This design was run with a modified .lib file in place of the original IHP SG13G2 PDK's. Gate delays, capacitances and power were changed (see the excerpt below), so these are not the results of the original IHP SG13G2. The PDK's .lef, .gds and wire RC files are unchanged.

[config.mk]
export PLATFORM = ihp-sg13g2
export DESIGN_NAME = cong_serial
export DESIGN_NICKNAME = d
export VERILOG_FILES = /design/src/rtl/cong_serial.sv
export SDC_FILE = /design/constraint.sdc
export NUM_CORES = 1
export LEC_CHECK = 0
export BUFFER_PORTS_ARGS = -buffer_cell sg13g2_buf_4
export CELL_PAD_IN_SITES_DETAIL_PLACEMENT = 1
export CELL_PAD_IN_SITES_GLOBAL_PLACEMENT = 1
export CORE_MARGIN = 22
export CORE_UTILIZATION = 40
export CTS_CLUSTER_DIAMETER = 30
export DETAILED_ROUTE_END_ITERATION = 12
export LIB_FILES = /design/modified/sg13g2_stdcell_typ_1p20V_25C.lib
export PLACE_DENSITY_LB_ADDON = 0.1
export SLEW_MARGIN = 25
export SYNTH_ARGS = -nofsm -noshare
export SYNTH_HDL_FRONTEND = slang
export SYNTH_SLANG_ARGS = --single-unit
[constraint.sdc]
create_clock -name clk -period 1.55 [get_ports clk]
set_clock_uncertainty 0.2 [all_clocks]
set_input_delay 0.155 -clock clk [delete_from_list [all_inputs] [get_ports clk]]
set_output_delay 0.155 -clock clk [all_outputs]
set_load 0.005 [all_outputs]
[src/rtl/cong_serial.sv]
// rtl/cong_serial.sv - bit-serial WIDTH-bit adder, one full-adder slice and a carry flop
// Operands load on start; sum, carry-out and signed overflow arrive with a one-cycle done.
module cong_serial #(
   parameter int WIDTH = 8
) (
   input  logic             clk,
   input  logic             rst_n,
   input  logic             start,
   input  logic [WIDTH-1:0] A,
   input  logic [WIDTH-1:0] B,
   input  logic             cin,
   output logic             busy,
   output logic             done,
   output logic [WIDTH-1:0] S,
   output logic             cout,
   output logic             ovf
);
   localparam int CW = $clog2(WIDTH);

   typedef enum logic [1:0] {
      IDLE = 2'd0,
      RUN  = 2'd1,
      DONE = 2'd2
   } state_t;

   state_t           state_q;
   logic [CW-1:0]    cnt_q;
   logic             carry_q;
   logic [WIDTH-1:0] a_q;
   logic [WIDTH-1:0] b_q;
   logic [WIDTH-1:0] sum_q;
   logic [WIDTH-1:0] s_q;
   logic             cout_q;
   logic             ovf_q;
   logic             busy_q;
   logic             done_q;

   logic             sbit_d;
   logic             carry_d;
   logic [WIDTH-1:0] sum_d;
   logic             last_bit;

   // Single full-adder slice on the current LSB pair
   assign sbit_d   = a_q[0] ^ b_q[0] ^ carry_q;
   assign carry_d  = (a_q[0] & b_q[0]) | (a_q[0] & carry_q) | (b_q[0] & carry_q);
   assign sum_d    = {sbit_d, sum_q[WIDTH-1:1]};
   assign last_bit = (cnt_q == CW'(WIDTH - 1));

   always_ff @(posedge clk or negedge rst_n) begin
      if (!rst_n) begin
         state_q <= IDLE;
         cnt_q   <= '0;
         carry_q <= 1'b0;
         a_q     <= '0;
         b_q     <= '0;
         sum_q   <= '0;
         s_q     <= '0;
         cout_q  <= 1'b0;
         ovf_q   <= 1'b0;
         busy_q  <= 1'b0;
         done_q  <= 1'b0;
      end else begin
         case (state_q)
            IDLE, DONE: begin
               done_q <= 1'b0;
               if (start) begin
                  a_q     <= A;
                  b_q     <= B;
                  carry_q <= cin;
                  cnt_q   <= '0;
                  busy_q  <= 1'b1;
                  state_q <= RUN;
               end else begin
                  state_q <= IDLE;
               end
            end
            RUN: begin
               a_q     <= {1'b0, a_q[WIDTH-1:1]};
               b_q     <= {1'b0, b_q[WIDTH-1:1]};
               carry_q <= carry_d;
               sum_q   <= sum_d;
               cnt_q   <= cnt_q + CW'(1);
               // carry_q here is the carry into the MSB
               if (last_bit) begin
                  s_q     <= sum_d;
                  cout_q  <= carry_d;
                  ovf_q   <= carry_q ^ carry_d;
                  done_q  <= 1'b1;
                  busy_q  <= 1'b0;
                  state_q <= DONE;
               end
            end
            default: begin
               busy_q  <= 1'b0;
               done_q  <= 1'b0;
               state_q <= IDLE;
            end
         endcase
      end
   end

   assign busy = busy_q;
   assign done = done_q;
   assign S    = s_q;
   assign cout = cout_q;
   assign ovf  = ovf_q;
endmodule

[ihp-sg13g2_excerpts/config.mk]
# Excerpt of ihp-sg13g2/config.mk
# The design's config.mk overrides what is set with ?=.
export DONT_USE_CELLS += \
sg13g2_lgcp_1 \
sg13g2_sighold \
sg13g2_slgcp_1 \
sg13g2_dfrbp_2
export CORE_MARGIN ?= 17.5
export PLACE_DENSITY ?= 0.65
export MIN_ROUTING_LAYER    ?= Metal2
export MAX_ROUTING_LAYER    ?= Metal5
[ihp-sg13g2_excerpts/tech.lef]
# Excerpt of ihp-sg13g2/lef/sg13g2_tech.lef
LAYER Metal2
  TYPE ROUTING ;
  DIRECTION VERTICAL ;
  PITCH 0.48 ;
  WIDTH 0.20 ;
END Metal2
LAYER Metal3
  TYPE ROUTING ;
  DIRECTION HORIZONTAL ;
  PITCH 0.42 ;
  WIDTH 0.20 ;
END Metal3
LAYER Metal4
  TYPE ROUTING ;
  DIRECTION VERTICAL ;
  PITCH 0.48 ;
  WIDTH 0.20 ;
END Metal4
LAYER Metal5
  TYPE ROUTING ;
  DIRECTION HORIZONTAL ;
  PITCH 0.42 ;
  WIDTH 0.20 ;
END Metal5
# Excerpt of ihp-sg13g2/lef/sg13g2_stdcell.lef
SITE CoreSite
  CLASS CORE ;
  SIZE 0.48 BY 3.78 ;
END CoreSite
[ihp-sg13g2_excerpts/setRC.tcl]
# Excerpt of ihp-sg13g2/setRC.tcl
# kohm/um and pF/um, for estimates until the routed wires are extracted.
set_layer_rc -layer Metal2 -resistance 2.53519E-03 -capacitance 1.69121E-04
set_layer_rc -layer Metal3 -resistance 1.54329E-03 -capacitance 1.82832E-04
set_layer_rc -layer Metal4 -resistance 6.31424E-04 -capacitance 1.66454E-04
set_layer_rc -layer Metal5 -resistance 6.84051E-04 -capacitance 8.57431E-05
set_wire_rc -signal -resistance 2.07259E-03 -capacitance 1.73072E-04
set_wire_rc -clock -resistance 2.48603E-03 -capacitance 1.44812E-04
[ihp-sg13g2_excerpts/modified/cells.lib]
/* Modified .lib (not the original IHP SG13G2 values) */
/* An excerpt, not the whole library; the values are the modified ones that the flow read. Cells:
   for some kinds of gate, the type with the most total area after synthesis of run 1. It also
   covers part of the worst setup path after layout of run 1. Delay tables are given for some arcs
   of that path, cut to the rows and columns near its slews and loads. The other tables are samples,
   cut to their first index points. Everything else is left out. */
/* /design/modified/sg13g2_stdcell_typ_1p20V_25C.lib (modified) */
library (sg13g2_stdcell_typ_1p20V_25C) {
  delay_model : table_lookup;
  capacitive_load_unit (1,pf);
  leakage_power_unit : "1pW";
  time_unit : "1ns";
  voltage_unit : "1V";
  nom_voltage : 1.2;
  power_lut_template (POWER_7x7ds1) {
    variable_1 : input_transition_time;
    variable_2 : total_output_net_capacitance;
  }
  lu_table_template (TIMING_DELAY_7x7ds1) {
    variable_1 : input_net_transition;
    variable_2 : total_output_net_capacitance;
  }
  power_lut_template (passive_POWER_7x1ds1) {
    variable_1 : input_transition_time;
  }
  cell (sg13g2_a21oi_1) {
    area : 9.072;
    cell_leakage_power : 295.351;
    pin (Y) {
      direction : "output";
      function : "!((A1*A2)+B1)";
      max_capacitance : 0.3;
      timing () {
        related_pin : "A1";
        timing_sense : negative_unate;
        timing_type : combinational;
        cell_rise (TIMING_DELAY_7x7ds1) {
          index_1 ("0.0186, 0.0966, 0.174");
          index_2 ("0.001, 0.0234");
          values ( \
            "0.0361209, 0.137601", \
            "0.0559388, 0.162595", \
            "0.0667872, 0.183608" \
          );
        }
      }
    }
    pin (A1) {
      direction : "input";
      capacitance : 0.00337559;
    }
    pin (A2) {
      direction : "input";
      capacitance : 0.00341543;
    }
    pin (B1) {
      direction : "input";
      capacitance : 0.00322368;
    }
  }
  cell (sg13g2_and2_1) {
    area : 9.072;
    cell_leakage_power : 178.893;
    pin (X) {
      direction : "output";
      function : "(A*B)";
      max_capacitance : 0.3;
      timing () {
        related_pin : "A";
        timing_sense : positive_unate;
        timing_type : combinational;
        cell_rise (TIMING_DELAY_7x7ds1) {
          index_1 ("0.0186, 0.0966");
          index_2 ("0.001, 0.0234, 0.039");
          values ( \
            "0.053038, 0.108066, 0.143028", \
            "0.0787898, 0.134596, 0.169498" \
          );
        }
      }
    }
    pin (A) {
      direction : "input";
      capacitance : 0.00284767;
    }
    pin (B) {
      direction : "input";
      capacitance : 0.00284045;
    }
  }
  cell (sg13g2_buf_1) {
    area : 7.2576;
    pin (X) {
      direction : "output";
      function : "A";
      max_capacitance : 0.3;
      timing () {
        related_pin : "A";
        timing_sense : positive_unate;
        timing_type : combinational;
        cell_fall (TIMING_DELAY_7x7ds1) {
          index_1 ("0.0186, 0.0966, 0.174");
          index_2 ("0.039, 0.0648");
          values ( \
            "0.1956, 0.27423", \
            "0.242606, 0.321299", \
            "0.271975, 0.350878" \
          );
        }
      }
    }
    pin (A) {
      direction : "input";
      capacitance : 0.00262553;
    }
  }
  cell (sg13g2_buf_8) {
    area : 23.5872;
    cell_leakage_power : 1800.99;
    pin (X) {
      direction : "output";
      function : "A";
      max_capacitance : 2.4;
      internal_power () {
        related_pin : "A";
        rise_power (POWER_7x7ds1) {
          index_1 ("0.0186, 0.0966");
          index_2 ("0.001, 0.1872");
          values ( \
            "0.0317392, 0.0353691", \
            "0.0311139, 0.0336257" \
          );
        }
      }
    }
    pin (A) {
      direction : "input";
      capacitance : 0.0099363;
    }
  }
  cell (sg13g2_dfrbpq_1) {
    area : 48.9888;
    cell_leakage_power : 765.774;
    pin (Q) {
      direction : "output";
      function : "IQ";
      max_capacitance : 0.3;
      timing () {
        related_pin : "CLK";
        timing_sense : non_unate;
        timing_type : rising_edge;
        cell_rise (TIMING_DELAY_7x7ds1) {
          index_1 ("0.0186, 0.0966");
          index_2 ("0.001, 0.0234, 0.039, 0.0648");
          values ( \
            "0.182885, 0.259221, 0.3099, 0.393988", \
            "0.226843, 0.303851, 0.354667, 0.438336" \
          );
        }
      }
    }
    pin (CLK) {
      direction : "input";
      capacitance : 0.00404373;
      internal_power () {
        rise_power (passive_POWER_7x1ds1) {
          index_1 ("0.0186, 0.0966, 0.174");
          values ( \
            "0.00563387, 0.00543685, 0.00545032" \
          );
        }
      }
    }
    pin (D) {
      direction : "input";
      capacitance : 0.00207265;
    }
    pin (RESET_B) {
      direction : "input";
      capacitance : 0.00742652;
    }
    ff (IQ,IQN) {
      clear : "RESET_B'";
      clocked_on : "CLK";
      next_state : "D";
    }
  }
  cell (sg13g2_inv_1) {
    area : 5.4432;
    cell_leakage_power : 105.845;
    pin (Y) {
      direction : "output";
      function : "!(A)";
      max_capacitance : 0.3;
      timing () {
        related_pin : "A";
        timing_sense : negative_unate;
        timing_type : combinational;
        cell_rise (TIMING_DELAY_7x7ds1) {
          index_1 ("0.0186, 0.0966, 0.174");
          index_2 ("0.001, 0.0234, 0.039");
          values ( \
            "0.0224155, 0.0925376, 0.139669", \
            "0.0434184, 0.138843, 0.187853", \
            "0.0539106, 0.175523, 0.230248" \
          );
        }
      }
    }
    pin (A) {
      direction : "input";
      capacitance : 0.00298215;
    }
  }
  cell (sg13g2_mux2_1) {
    area : 18.144;
    cell_leakage_power : 391.679;
    pin (X) {
      direction : "output";
      function : "(!S*A0)+(S*A1)";
      max_capacitance : 0.3;
      timing () {
        related_pin : "A0";
        timing_sense : positive_unate;
        timing_type : combinational;
        cell_rise (TIMING_DELAY_7x7ds1) {
          index_1 ("0.0186, 0.0966");
          index_2 ("0.001, 0.0234, 0.039");
          values ( \
            "0.0544337, 0.103091, 0.133675", \
            "0.0789026, 0.127789, 0.15844" \
          );
        }
      }
      internal_power () {
        related_pin : "S";
        rise_power (POWER_7x7ds1) {
          index_1 ("0.0186, 0.0966");
          index_2 ("0.001, 0.0234, 0.039");
          values ( \
            "0.00726142, 0.0075659, 0.0075879", \
            "0.00718834, 0.00747738, 0.0075241" \
          );
        }
      }
    }
    pin (A0) {
      direction : "input";
      capacitance : 0.00319763;
    }
    pin (A1) {
      direction : "input";
      capacitance : 0.0033173;
    }
    pin (S) {
      direction : "input";
      capacitance : 0.00580786;
    }
  }
  cell (sg13g2_nand2b_2) {
    area : 14.5152;
    pin (Y) {
      direction : "output";
      function : "!(!A_N*B)";
      max_capacitance : 0.6;
      timing () {
        related_pin : "B";
        timing_sense : negative_unate;
        timing_type : combinational;
        cell_fall (TIMING_DELAY_7x7ds1) {
          index_1 ("0.0966, 0.174, 0.3294, 0.6408");
          index_2 ("0.001, 0.0468");
          values ( \
            "0.0417516, 0.146523", \
            "0.0518093, 0.177379", \
            "0.0654591, 0.225924", \
            "0.0852079, 0.298424" \
          );
        }
      }
    }
    pin (A_N) {
      direction : "input";
      capacitance : 0.00279359;
    }
    pin (B) {
      direction : "input";
      capacitance : 0.00713189;
    }
  }
  cell (sg13g2_nand3_1) {
    area : 9.072;
    cell_leakage_power : 114.212;
    pin (Y) {
      direction : "output";
      function : "!(A*B*C)";
      max_capacitance : 0.3;
      timing () {
        related_pin : "C";
        timing_sense : negative_unate;
        timing_type : combinational;
        cell_rise (TIMING_DELAY_7x7ds1) {
          index_1 ("0.0186, 0.0966, 0.174");
          index_2 ("0.001, 0.0234");
          values ( \
            "0.0269925, 0.0824689", \
            "0.0531081, 0.120049", \
            "0.0681805, 0.15067" \
          );
        }
      }
    }
    pin (A) {
      direction : "input";
      capacitance : 0.00365731;
    }
    pin (B) {
      direction : "input";
      capacitance : 0.00382205;
    }
    pin (C) {
      direction : "input";
      capacitance : 0.00378355;
    }
  }
  cell (sg13g2_nor2b_1) {
    area : 9.072;
    cell_leakage_power : 267.029;
    pin (Y) {
      direction : "output";
      function : "!(A+!B_N)";
      max_capacitance : 0.3;
      timing () {
        related_pin : "A";
        timing_sense : negative_unate;
        timing_type : combinational;
        cell_rise (TIMING_DELAY_7x7ds1) {
          index_1 ("0.0186, 0.0966, 0.174");
          index_2 ("0.001, 0.0234, 0.039");
          values ( \
            "0.0303769, 0.144556, 0.2221", \
            "0.0500985, 0.17489, 0.252533", \
            "0.06073, 0.20365, 0.282518" \
          );
        }
      }
    }
    pin (A) {
      direction : "input";
      capacitance : 0.00318659;
    }
    pin (B_N) {
      direction : "input";
      capacitance : 0.00246986;
    }
  }
  cell (sg13g2_o21ai_1) {
    area : 9.072;
    cell_leakage_power : 286.206;
    pin (Y) {
      direction : "output";
      function : "!((A1+A2)*B1)";
      max_capacitance : 0.3;
      timing () {
        related_pin : "A1";
        timing_sense : negative_unate;
        timing_type : combinational;
        cell_rise (TIMING_DELAY_7x7ds1) {
          index_1 ("0.0186, 0.0966");
          index_2 ("0.001, 0.0234, 0.039");
          values ( \
            "0.0474575, 0.158775, 0.234999", \
            "0.0676973, 0.181783, 0.258207" \
          );
        }
      }
    }
    pin (A1) {
      direction : "input";
      capacitance : 0.00498989;
    }
    pin (A2) {
      direction : "input";
      capacitance : 0.00494409;
    }
    pin (B1) {
      direction : "input";
      capacitance : 0.00475025;
    }
  }
  cell (sg13g2_or3_1) {
    area : 12.7008;
    cell_leakage_power : 314.561;
    pin (X) {
      direction : "output";
      function : "(A+B+C)";
      max_capacitance : 0.3;
      timing () {
        related_pin : "A";
        timing_sense : positive_unate;
        timing_type : combinational;
        cell_fall (TIMING_DELAY_7x7ds1) {
          index_1 ("0.174, 0.3294");
          index_2 ("0.001, 0.0234");
          values ( \
            "0.141273, 0.201536", \
            "0.163231, 0.226041" \
          );
        }
      }
    }
    pin (A) {
      direction : "input";
      capacitance : 0.00277583;
    }
    pin (B) {
      direction : "input";
      capacitance : 0.00270456;
    }
    pin (C) {
      direction : "input";
      capacitance : 0.0025713;
    }
  }
  cell (sg13g2_xnor2_1) {
    area : 14.5152;
    cell_leakage_power : 294.098;
    pin (Y) {
      direction : "output";
      function : "!(A^B)";
      max_capacitance : 0.3;
      timing () {
        related_pin : "A";
        timing_sense : non_unate;
        timing_type : combinational;
        cell_rise (TIMING_DELAY_7x7ds1) {
          index_1 ("0.0186, 0.0966, 0.174");
          index_2 ("0.001, 0.0234, 0.039");
          values ( \
            "0.0598357, 0.205057, 0.303982", \
            "0.0901316, 0.240441, 0.339767", \
            "0.108952, 0.271004, 0.371187" \
          );
        }
      }
    }
    pin (A) {
      direction : "input";
      capacitance : 0.00697102;
    }
    pin (B) {
      direction : "input";
      capacitance : 0.0063095;
    }
  }
}
The following results are with the modified .lib, not the original.
# Cells and area after synthesis of run 1, for the excerpt's cell types
[synth_cell_usage]
columns = ["lib_cell", "n", "area_um2"]
rows = [
  ["dfrbpq_1", 40, 1959.6],
  ["mux2_1", 48, 870.9],
  ["buf_8", 5, 117.9],
  ["nand3_1", 6, 54.4],
  ["xnor2_1", 3, 43.5],
  ["o21ai_1", 4, 36.3],
  ["nand2b_2", 2, 29.0],
  ["a21oi_1", 3, 27.2],
  ["nor2b_1", 3, 27.2],
  ["or3_1", 1, 12.7],
  ["inv_1", 2, 10.9],
  ["and2_1", 1, 9.1],
  ["other types (6)", 9, 123.4],
  ["all cells", 127, 3322.2],
]

# Cell delays on the worst setup path of the routed design of run 1
# Extracted parasitics: loads include the wires, and delays are computed at the effective capacitance, not at the whole load.
[layout_path_start]
kind = "register to register"
launch_clock_arrival_ns = 0.3454
[layout_arcs]
columns = ["lib_cell", "arc", "edges", "wire_delay_in_ns", "in_slew_ns", "fanout", "output_load_pF", "cell_delay_ns", "t_out_ns"]
rows = [
  ["dfrbpq_1", "CLK to Q", "rise to rise", 0.0000, 0.0695, 6, 0.0374, 0.3337, 0.6790],
  ["nand2b_2", "B to Y", "rise to fall", 0.0004, 0.1834, 7, 0.0408, 0.1632, 0.8426],
  ["buf_1", "A to X", "fall to fall", 0.0006, 0.1411, 8, 0.0518, 0.2978, 1.1410],
  ["or3_1", "A to X", "fall to fall", 0.0010, 0.2262, 1, 0.0064, 0.1632, 1.3052],
  ["nand3_1", "C to Y", "fall to rise", 0.0001, 0.0354, 1, 0.0026, 0.0367, 1.3420],
]
[layout_capture]
arrival_time_ns = 1.3421
required_ns = 1.5616
path_slack_ns = 0.2196

The following results are with the modified .lib, not the original.
==> run summary, run 1 <==
• 216 — Net count, final
• a_q[2]$_DFFE_PN0P_ — worst-case hold path end point
• 751.6 MHz — achievable clock frequency
• 25.77% — share of post-route cells with drive strength above 1
• 0.35 ns — insertion delay to the later sink of the worst-skew pair
• mux2_1 (48), dfrbpq_1 (40), nand3_1 (6) — top cell types by occurrence after synthesis
• 2 — Max Buffers Root-to-Sink
• no — RSZ-0062 raised after global routing
• carry_q$_DFFE_PN0P_ — critical register-to-register path endpoint
• 2 — drt pass-1 iters
• a_q[3]$_DFFE_PN0P_ — launch instance of the worst min-delay path
• 0.3479 ns — transition time of the tightest slew-check pin
• 0.2196 ns — final worst-path setup slack
• 464 — fill cell total of the finished layout
• 0 — Post-CTS Setup Repair Bufs
• 18260 sq um — die outline area
• 535.8 nW — leakage power of the design
• 0 — pins over their slew limit
• dfrbpq_1 — leading register cell type out of synthesis
• 1.311% — fraction of synthesized cell area in xor and xnor cells
• 0 — antenna cells
• 32 — I/O pin total
• buf_4 — clock tree root buffer cell
• 127 — number of cells produced by synthesis
• 85.83% — Final Cycle Share
• 1122 — total vias in the final route
• 135.1 um — horizontal die dimension
• 7887 sq um — core area
• 2.294% — compound-cell area share of the yosys netlist
• 4.586% — GRT Overall Usage
• 0 — Max-Cap Viols
• 35 — DRT iter0 DRCs
• 0 ns — Sum Neg Setup Slack
• 26.16 sq um — Synth Area per Inst
• dfrbpq_1 (59%), mux2_1 (26%), buf_8 (3.5%) — Area contributors post-synth
• 0 — DR DRC count
• 1960 sq um — area taken by flip-flops and latches
• 0 — antenna violations before repair
• 8 — critical path peak fanout
• 4 — R2R depth
• 0.003928 V — VDD IR max
• 9 — number of clock buffers inserted by TritonCTS
• 1323 — vias in the first global route
• 1 — hold depth
• 147 — Synth Net Count
• 28.23 um — Avg WL per Cell
• 40 — TritonCTS Sinks
• multiplexers — largest family of logic cells by synthesized area
• flip-flop — element type at the critical path end
• reg -> reg — path class of the lowest-slack min-delay path
• 9 — pin count of the biggest net entering global routing
• 5.953% — Simple-Gate Fraction of Synth Area
• mux2_1 — most frequent cell after synthesis
• 1 — number of warnings printed during yosys synthesis
• 3 — number of H-tree levels
• 58.98% — sequential element share of the synthesized area
• 0.1289 ns — Hold Slack
• 4.099 mm — placed wire-length estimate after detailed placement
• 52.86% — end-of-flow core utilization
• 58.98% — share of the synthesized area in the top cell type
• built — clock tree from TritonCTS
• 40 — number of storage elements in the synthesis netlist
• 1.34 ns — data arrival time of the critical path
• 0 — number of max-fanout violations in the final report
• 8.848 mm — wire length of the first global-routing pass
• finished, final reports clean — outcome
• 0 — Well Taps
• 42.12% — initial cell density of the core
• 1.56 ns — critical path required time
• 0 — final setup violation count
• 18 — Synth cell types
• dfrbpq_1 — Synth area leader
• 23 — number of core rows
• 5.784 — vias per inst
• 25.51% — signed area change from the synthesized netlist to the final layout
• 0.07 ns — clk slew on worst S/H paths
• 1188 sq um — Multi-input gate area
• 86.13% — worst rel slew slack
• 5.477 mm — final WL
• 0.2644 ns — Worst Setup Slack post-DPL
• 0 — grt total ovfl
• 1.330 ns — final period demand of the worst path
• 658.3 nW/um^2 — power density over the cells
• 26.22% — post-synthesis mux area share
• 3322 sq um — netlist area before placement
• 135.1 um — vertical die dimension
• 31 — input/output buffers
• 0.22 ns — setup slack, reg-to-reg
• 0 — post-route antenna net violation count
• 0.4836 — final RePlAce weighted congestion
• reg -> reg — type of the setup path with the least slack
• 0 — total count of hold-check failures in the final report
• state_q[0]$_DFFE_PN0P_ — beginning of the worst register-to-register path
• flip-flop — startpoint class of the critical path
-- repair_timing --
item | 4_1_cts | 5_1_grt
resized for setup | 0 | 0
hold endpoints to repair | 21 | 0
hold buffers | 19 | 0
setup endpoints to repair | 0 | 0
-- report_power, final --
| group | switching (W) | internal (W) |
|---|---|---|
| sequential | 0.000208 | 0.00103 |
| clock | 0.000279 | 0.000183 |
| combinational | 0.000440 | 0.000606 |
| total | 0.000927 | 0.00182 |
-- layer usage --
metal	global-route usage (%)	vias up	wire, um
Metal1	-	617	-
Metal2	12.19	503	3187
Metal3	6.835	2	2286
Metal4	0	0	3
Metal5	0	-	0
-- critical path, cell delays in order (launching register included) --
cell,delay (ns)
dfrbpq_1,0.33
nand2b_2,0.16
buf_1,0.30
or3_1,0.16
nand3_1,0.04
-- logic make-up (layout without fill, tap and decap cells) --
kind of cell    count (synthesis)  in the layout
mux                            48             48
flops                          40             40
simple gates                   20             20
compound gates                  8              8
buf+inv                         8             75
xor+xnor                        3              3
-- sequential cells by signal, indices dropped and copies added (netlist names) --
signal,count
S,8
a_q,8
b_q,8
sum_q,7
cnt_q,3
busy,1
carry_q,1
cout,1
done,1
ovf,1
state_q,1
-- final cells by class --
cell class | instances | area share [%]
multi-input cells | 79 | 28.50
inverters | 2 | 0.2611
flip-flops and latches | 40 | 47.00
clock buffers | 9 | 3.133
repair buffers | 64 | 21.11
-- placed cells by master, fill, tap and decap left out, drive strengths merged --
cell type	count
buf	54
dlygate4sd3	19
a21oi	3
nand3	6
nand2b	2
a21o	1
o21ai	4
mux2	48
inv	2
xnor2	3
and2	1
nor2	4
nor2b	3
dfrbpq	40
or3	1
nand2	1
nand3b	2
-- how the worst max path moves through the flow --
stage / start / slack, ns / cells after the start / end
6_report: state_q[0]$_DFFE_PN0P_ / 0.22 / 4 / carry_q$_DFFE_PN0P_
5_1_grt: state_q[0]$_DFFE_PN0P_ / 0.16 / 4 / carry_q$_DFFE_PN0P_
4_1_cts: state_q[0]$_DFFE_PN0P_ / 0.23 / 4 / carry_q$_DFFE_PN0P_
3_5_place_dp: done$_DFFE_PN0P_ / 0.26 / 3 / b_q[1]$_DFFE_PN0P_
3_3_place_gp: done$_DFFE_PN0P_ / 0.29 / 3 / b_q[1]$_DFFE_PN0P_
2_1_floorplan: state_q[0]$_DFFE_PN0P_ / 0.41 / 5 / S[7]$_DFFE_PN0P_
-- per-stage QoR --
step                instance area (sq um)  total power [W]  cells
global route                         4169         0.002952    194
detailed placement                   3729         0.002291    166
CTS                                  4169         0.002794    194
global placement                     3729         0.002254    166
floorplan                            3322         0.002013    127
finish                               4169         0.002745    194
No activity file was read; power rests on OpenSTA's default activity.
==> run 2: changes to the inputs <==
Settings changed: PLACE_DENSITY from default to 0.68, PLACE_DENSITY_LB_ADDON 0.1 to default.
The following results are with the modified .lib, not the original.
==> run summary, run 2 (same netlist as run 1, synthesis figures left out) <==
• 3 — drt pass-1 iters, was 2
• 5.468 mm — final WL, was 5.477 mm
• dlygate4sd3_1 > buf_4 > buf_8 > buf_1 — list of cells traversed by the critical path, was nand2b_2 > buf_1 > or3_1 > nand3_1
• 1.328 ns — final period demand of the worst path, was 1.330 ns
• 0 — antenna violations before repair, unchanged
• 32 — I/O pin total, unchanged
• 4.490% — GRT Overall Usage, was 4.586%
• 657.1 nW/um^2 — power density over the cells, was 658.3 nW/um^2
• 0 — antenna cells, unchanged
• input port — startpoint class of the critical path, was flip-flop
• 0 — quantity of gates resized following cts, unchanged
• 8 — critical path peak fanout, unchanged
• 0 — grt total ovfl, unchanged
• dlygate4sd3_1 — Critical Path Slowest Stage Cell, was dfrbpq_1
• 40 — TritonCTS Sinks, unchanged
• 536.1 nW — leakage power of the design, was 535.8 nW
• buffers and inverters — gate family responsible for the most delay along the worst path, was simple AND/OR/NAND/NOR gates
• in -> async — type of the setup path with the least slack, was reg -> reg
• 4202 sq um — Finished Cell Area, was 4169 sq um
• 26.49% — signed area change from the synthesized netlist to the final layout, was 25.51%
• 9 — pin count of the biggest net entering global routing, unchanged
• 3 — number of H-tree levels, unchanged
• 1297 — vias in the first global route, was 1323
• 752.7 MHz — achievable clock frequency, was 751.6 MHz
• 0.5006 — final RePlAce weighted congestion, was 0.4836
• 28.33 um — Avg WL per Cell, was 28.23 um
• 1.48 ns — critical path required time, was 1.56 ns
• async pin — element type at the critical path end, was flip-flop
• 5.767 — vias per inst, was 5.784
• 0.3528 ns — transition time of the tightest slew-check pin, was 0.3479 ns
• 23 — number of core rows, unchanged
• 458 — fill cell total of the finished layout, was 464
• 0 ns — Sum Neg Setup Slack, unchanged
• 7887 sq um — core area, unchanged
• 0.07 ns — clk slew on worst S/H paths, about the same
• 0 — post-route antenna net violation count, unchanged
• 0.003230 V — VDD IR max, was 0.003928 V
• 8.640 mm — wire length of the first global-routing pass, was 8.848 mm
• reg -> reg — path class of the lowest-slack min-delay path, unchanged
• 0.34 ns — insertion delay to the later sink of the worst-skew pair, was 0.35 ns
• 31 — input/output buffers, unchanged
• 0 — total count of hold-check failures in the final report, unchanged
• 2 — Max Buffers Root-to-Sink, unchanged
• mux2_1 (48), dfrbpq_1 (40), buf_4 (40) — commonest non-fill, non-tap cells in the layout, was mux2_1 (48), buf_4 (41), dfrbpq_1 (40)
• mux2_1 — leading cell type in the layout, fill and taps excluded, unchanged
• 75 — DRT iter0 DRCs, was 35
• 18260 sq um — die outline area, unchanged
• 0 — Well Taps, unchanged
• 0.48 ns — peak per-stage delay on the critical path, was 0.33 ns
• 42.12% — initial cell density of the core, unchanged
• 4.161 mm — placed wire-length estimate after detailed placement, was 4.099 mm
• 1113 — total vias in the final route, was 1122
• 0 — final setup violation count, unchanged
• buf_4 — clock tree root buffer cell, unchanged
• 26.42% — share of post-route cells with drive strength above 1, was 25.77%
• built — clock tree from TritonCTS, unchanged
• 135.1 um — horizontal die dimension, unchanged
• 4 — combined buffer and inverter count along the critical path, was 1
• 19 — cts-stage hold buffer count, unchanged
• 0 — number of max-fanout violations in the final report, unchanged
• 215 — Net count, final, was 216
• finished, final reports clean — outcome, unchanged
• 0 — Max-Cap Viols, unchanged
• 0 — DR DRC count, unchanged
• 1.26 ns — data arrival time of the critical path, was 1.34 ns
• 0 — pins over their slew limit, unchanged
• 9 — number of clock buffers inserted by TritonCTS, unchanged
• no — RSZ-0062 raised after global routing, unchanged
• 85.93% — worst rel slew slack, was 86.13%
• 85.71% — Final Cycle Share, was 85.83%
• 3761 sq um — cell area after placement, was 3729 sq um
• 135.1 um — vertical die dimension, unchanged
• 0 — Post-CTS Setup Repair Bufs, unchanged
[run 2: cell types whose count changed in the layout (fill, tap and decap cells not counted), sizes merged]
cell,change
buf,-1
[run 2: final cells by class]
type / count / area, sq um / area share, %
Clock buffer: 9 / 130.6 / 3.109
Multi-Input combinational cell: 79 / 1188 / 28.28
Timing Repair Buffer: 63 / 912.6 / 21.72
Sequential cell: 40 / 1960 / 46.63
Inverter: 2 / 10.89 / 0.2591
[run 2: final timing paths]
kind / start / endpoint / slack, ns / depth (start not counted)
worst max-delay path: rst_n / sum_q[2]$_DFFE_PN0P_ / 0.22 / 4
worst min-delay path: a_q[7]$_DFFE_PN0P_ / a_q[7]$_DFFE_PN0P_ / 0.13 / 2
worst max register to register: done$_DFFE_PN0P_ / a_q[7]$_DFFE_PN0P_ / 0.27 / 4
worst min register to register: a_q[7]$_DFFE_PN0P_ / a_q[7]$_DFFE_PN0P_ / 0.13 / 2
max in group clk: start / b_q[6]$_DFFE_PN0P_ / 0.22 / 5
min in group asynchronous: rst_n / b_q[5]$_DFFE_PN0P_ / 0.43 / 2
[run 2: metal layers]
metal	global-route usage (%)	wire (um)	up-vias
Metal5	0	0	-
Metal4	0	0	0
Metal3	6.934	2358	0
Metal2	11.61	3110	498
Metal1	-	-	615
[run 2: through the flow]
step           power [W]  cells  utilization [%]  hold slack [ns]  setup WS [ns]
5_1_grt         0.002961    193            53.28           0.1461         0.1790
3_5_place_dp    0.002326    165            47.69           0.1117         0.2881
3_3_place_gp    0.002274    165            47.69           0.1045         0.2984
4_1_cts         0.002815    193            53.28           0.1337         0.2081
6_report        0.002761    193            53.28           0.1332         0.2215
2_1_floorplan   0.002013    127                -          0.06742         0.4050
[run 2: worst reg2reg max path: cells and delay by family, from the launching register on]
kind	cells	stage delay, ns
buffers and inverters	1	0.34
AND/OR/NAND/NOR	2	0.29
flip-flops	1	0.28
AO/OA/AOI/OAI	1	0.04
[run 2: power by group]
part	switching, W	internal, W
Sequential	0.000221	0.00103
Clock	0.000266	0.000183
Combinational	0.000431	0.000631
Total	0.000919	0.00184
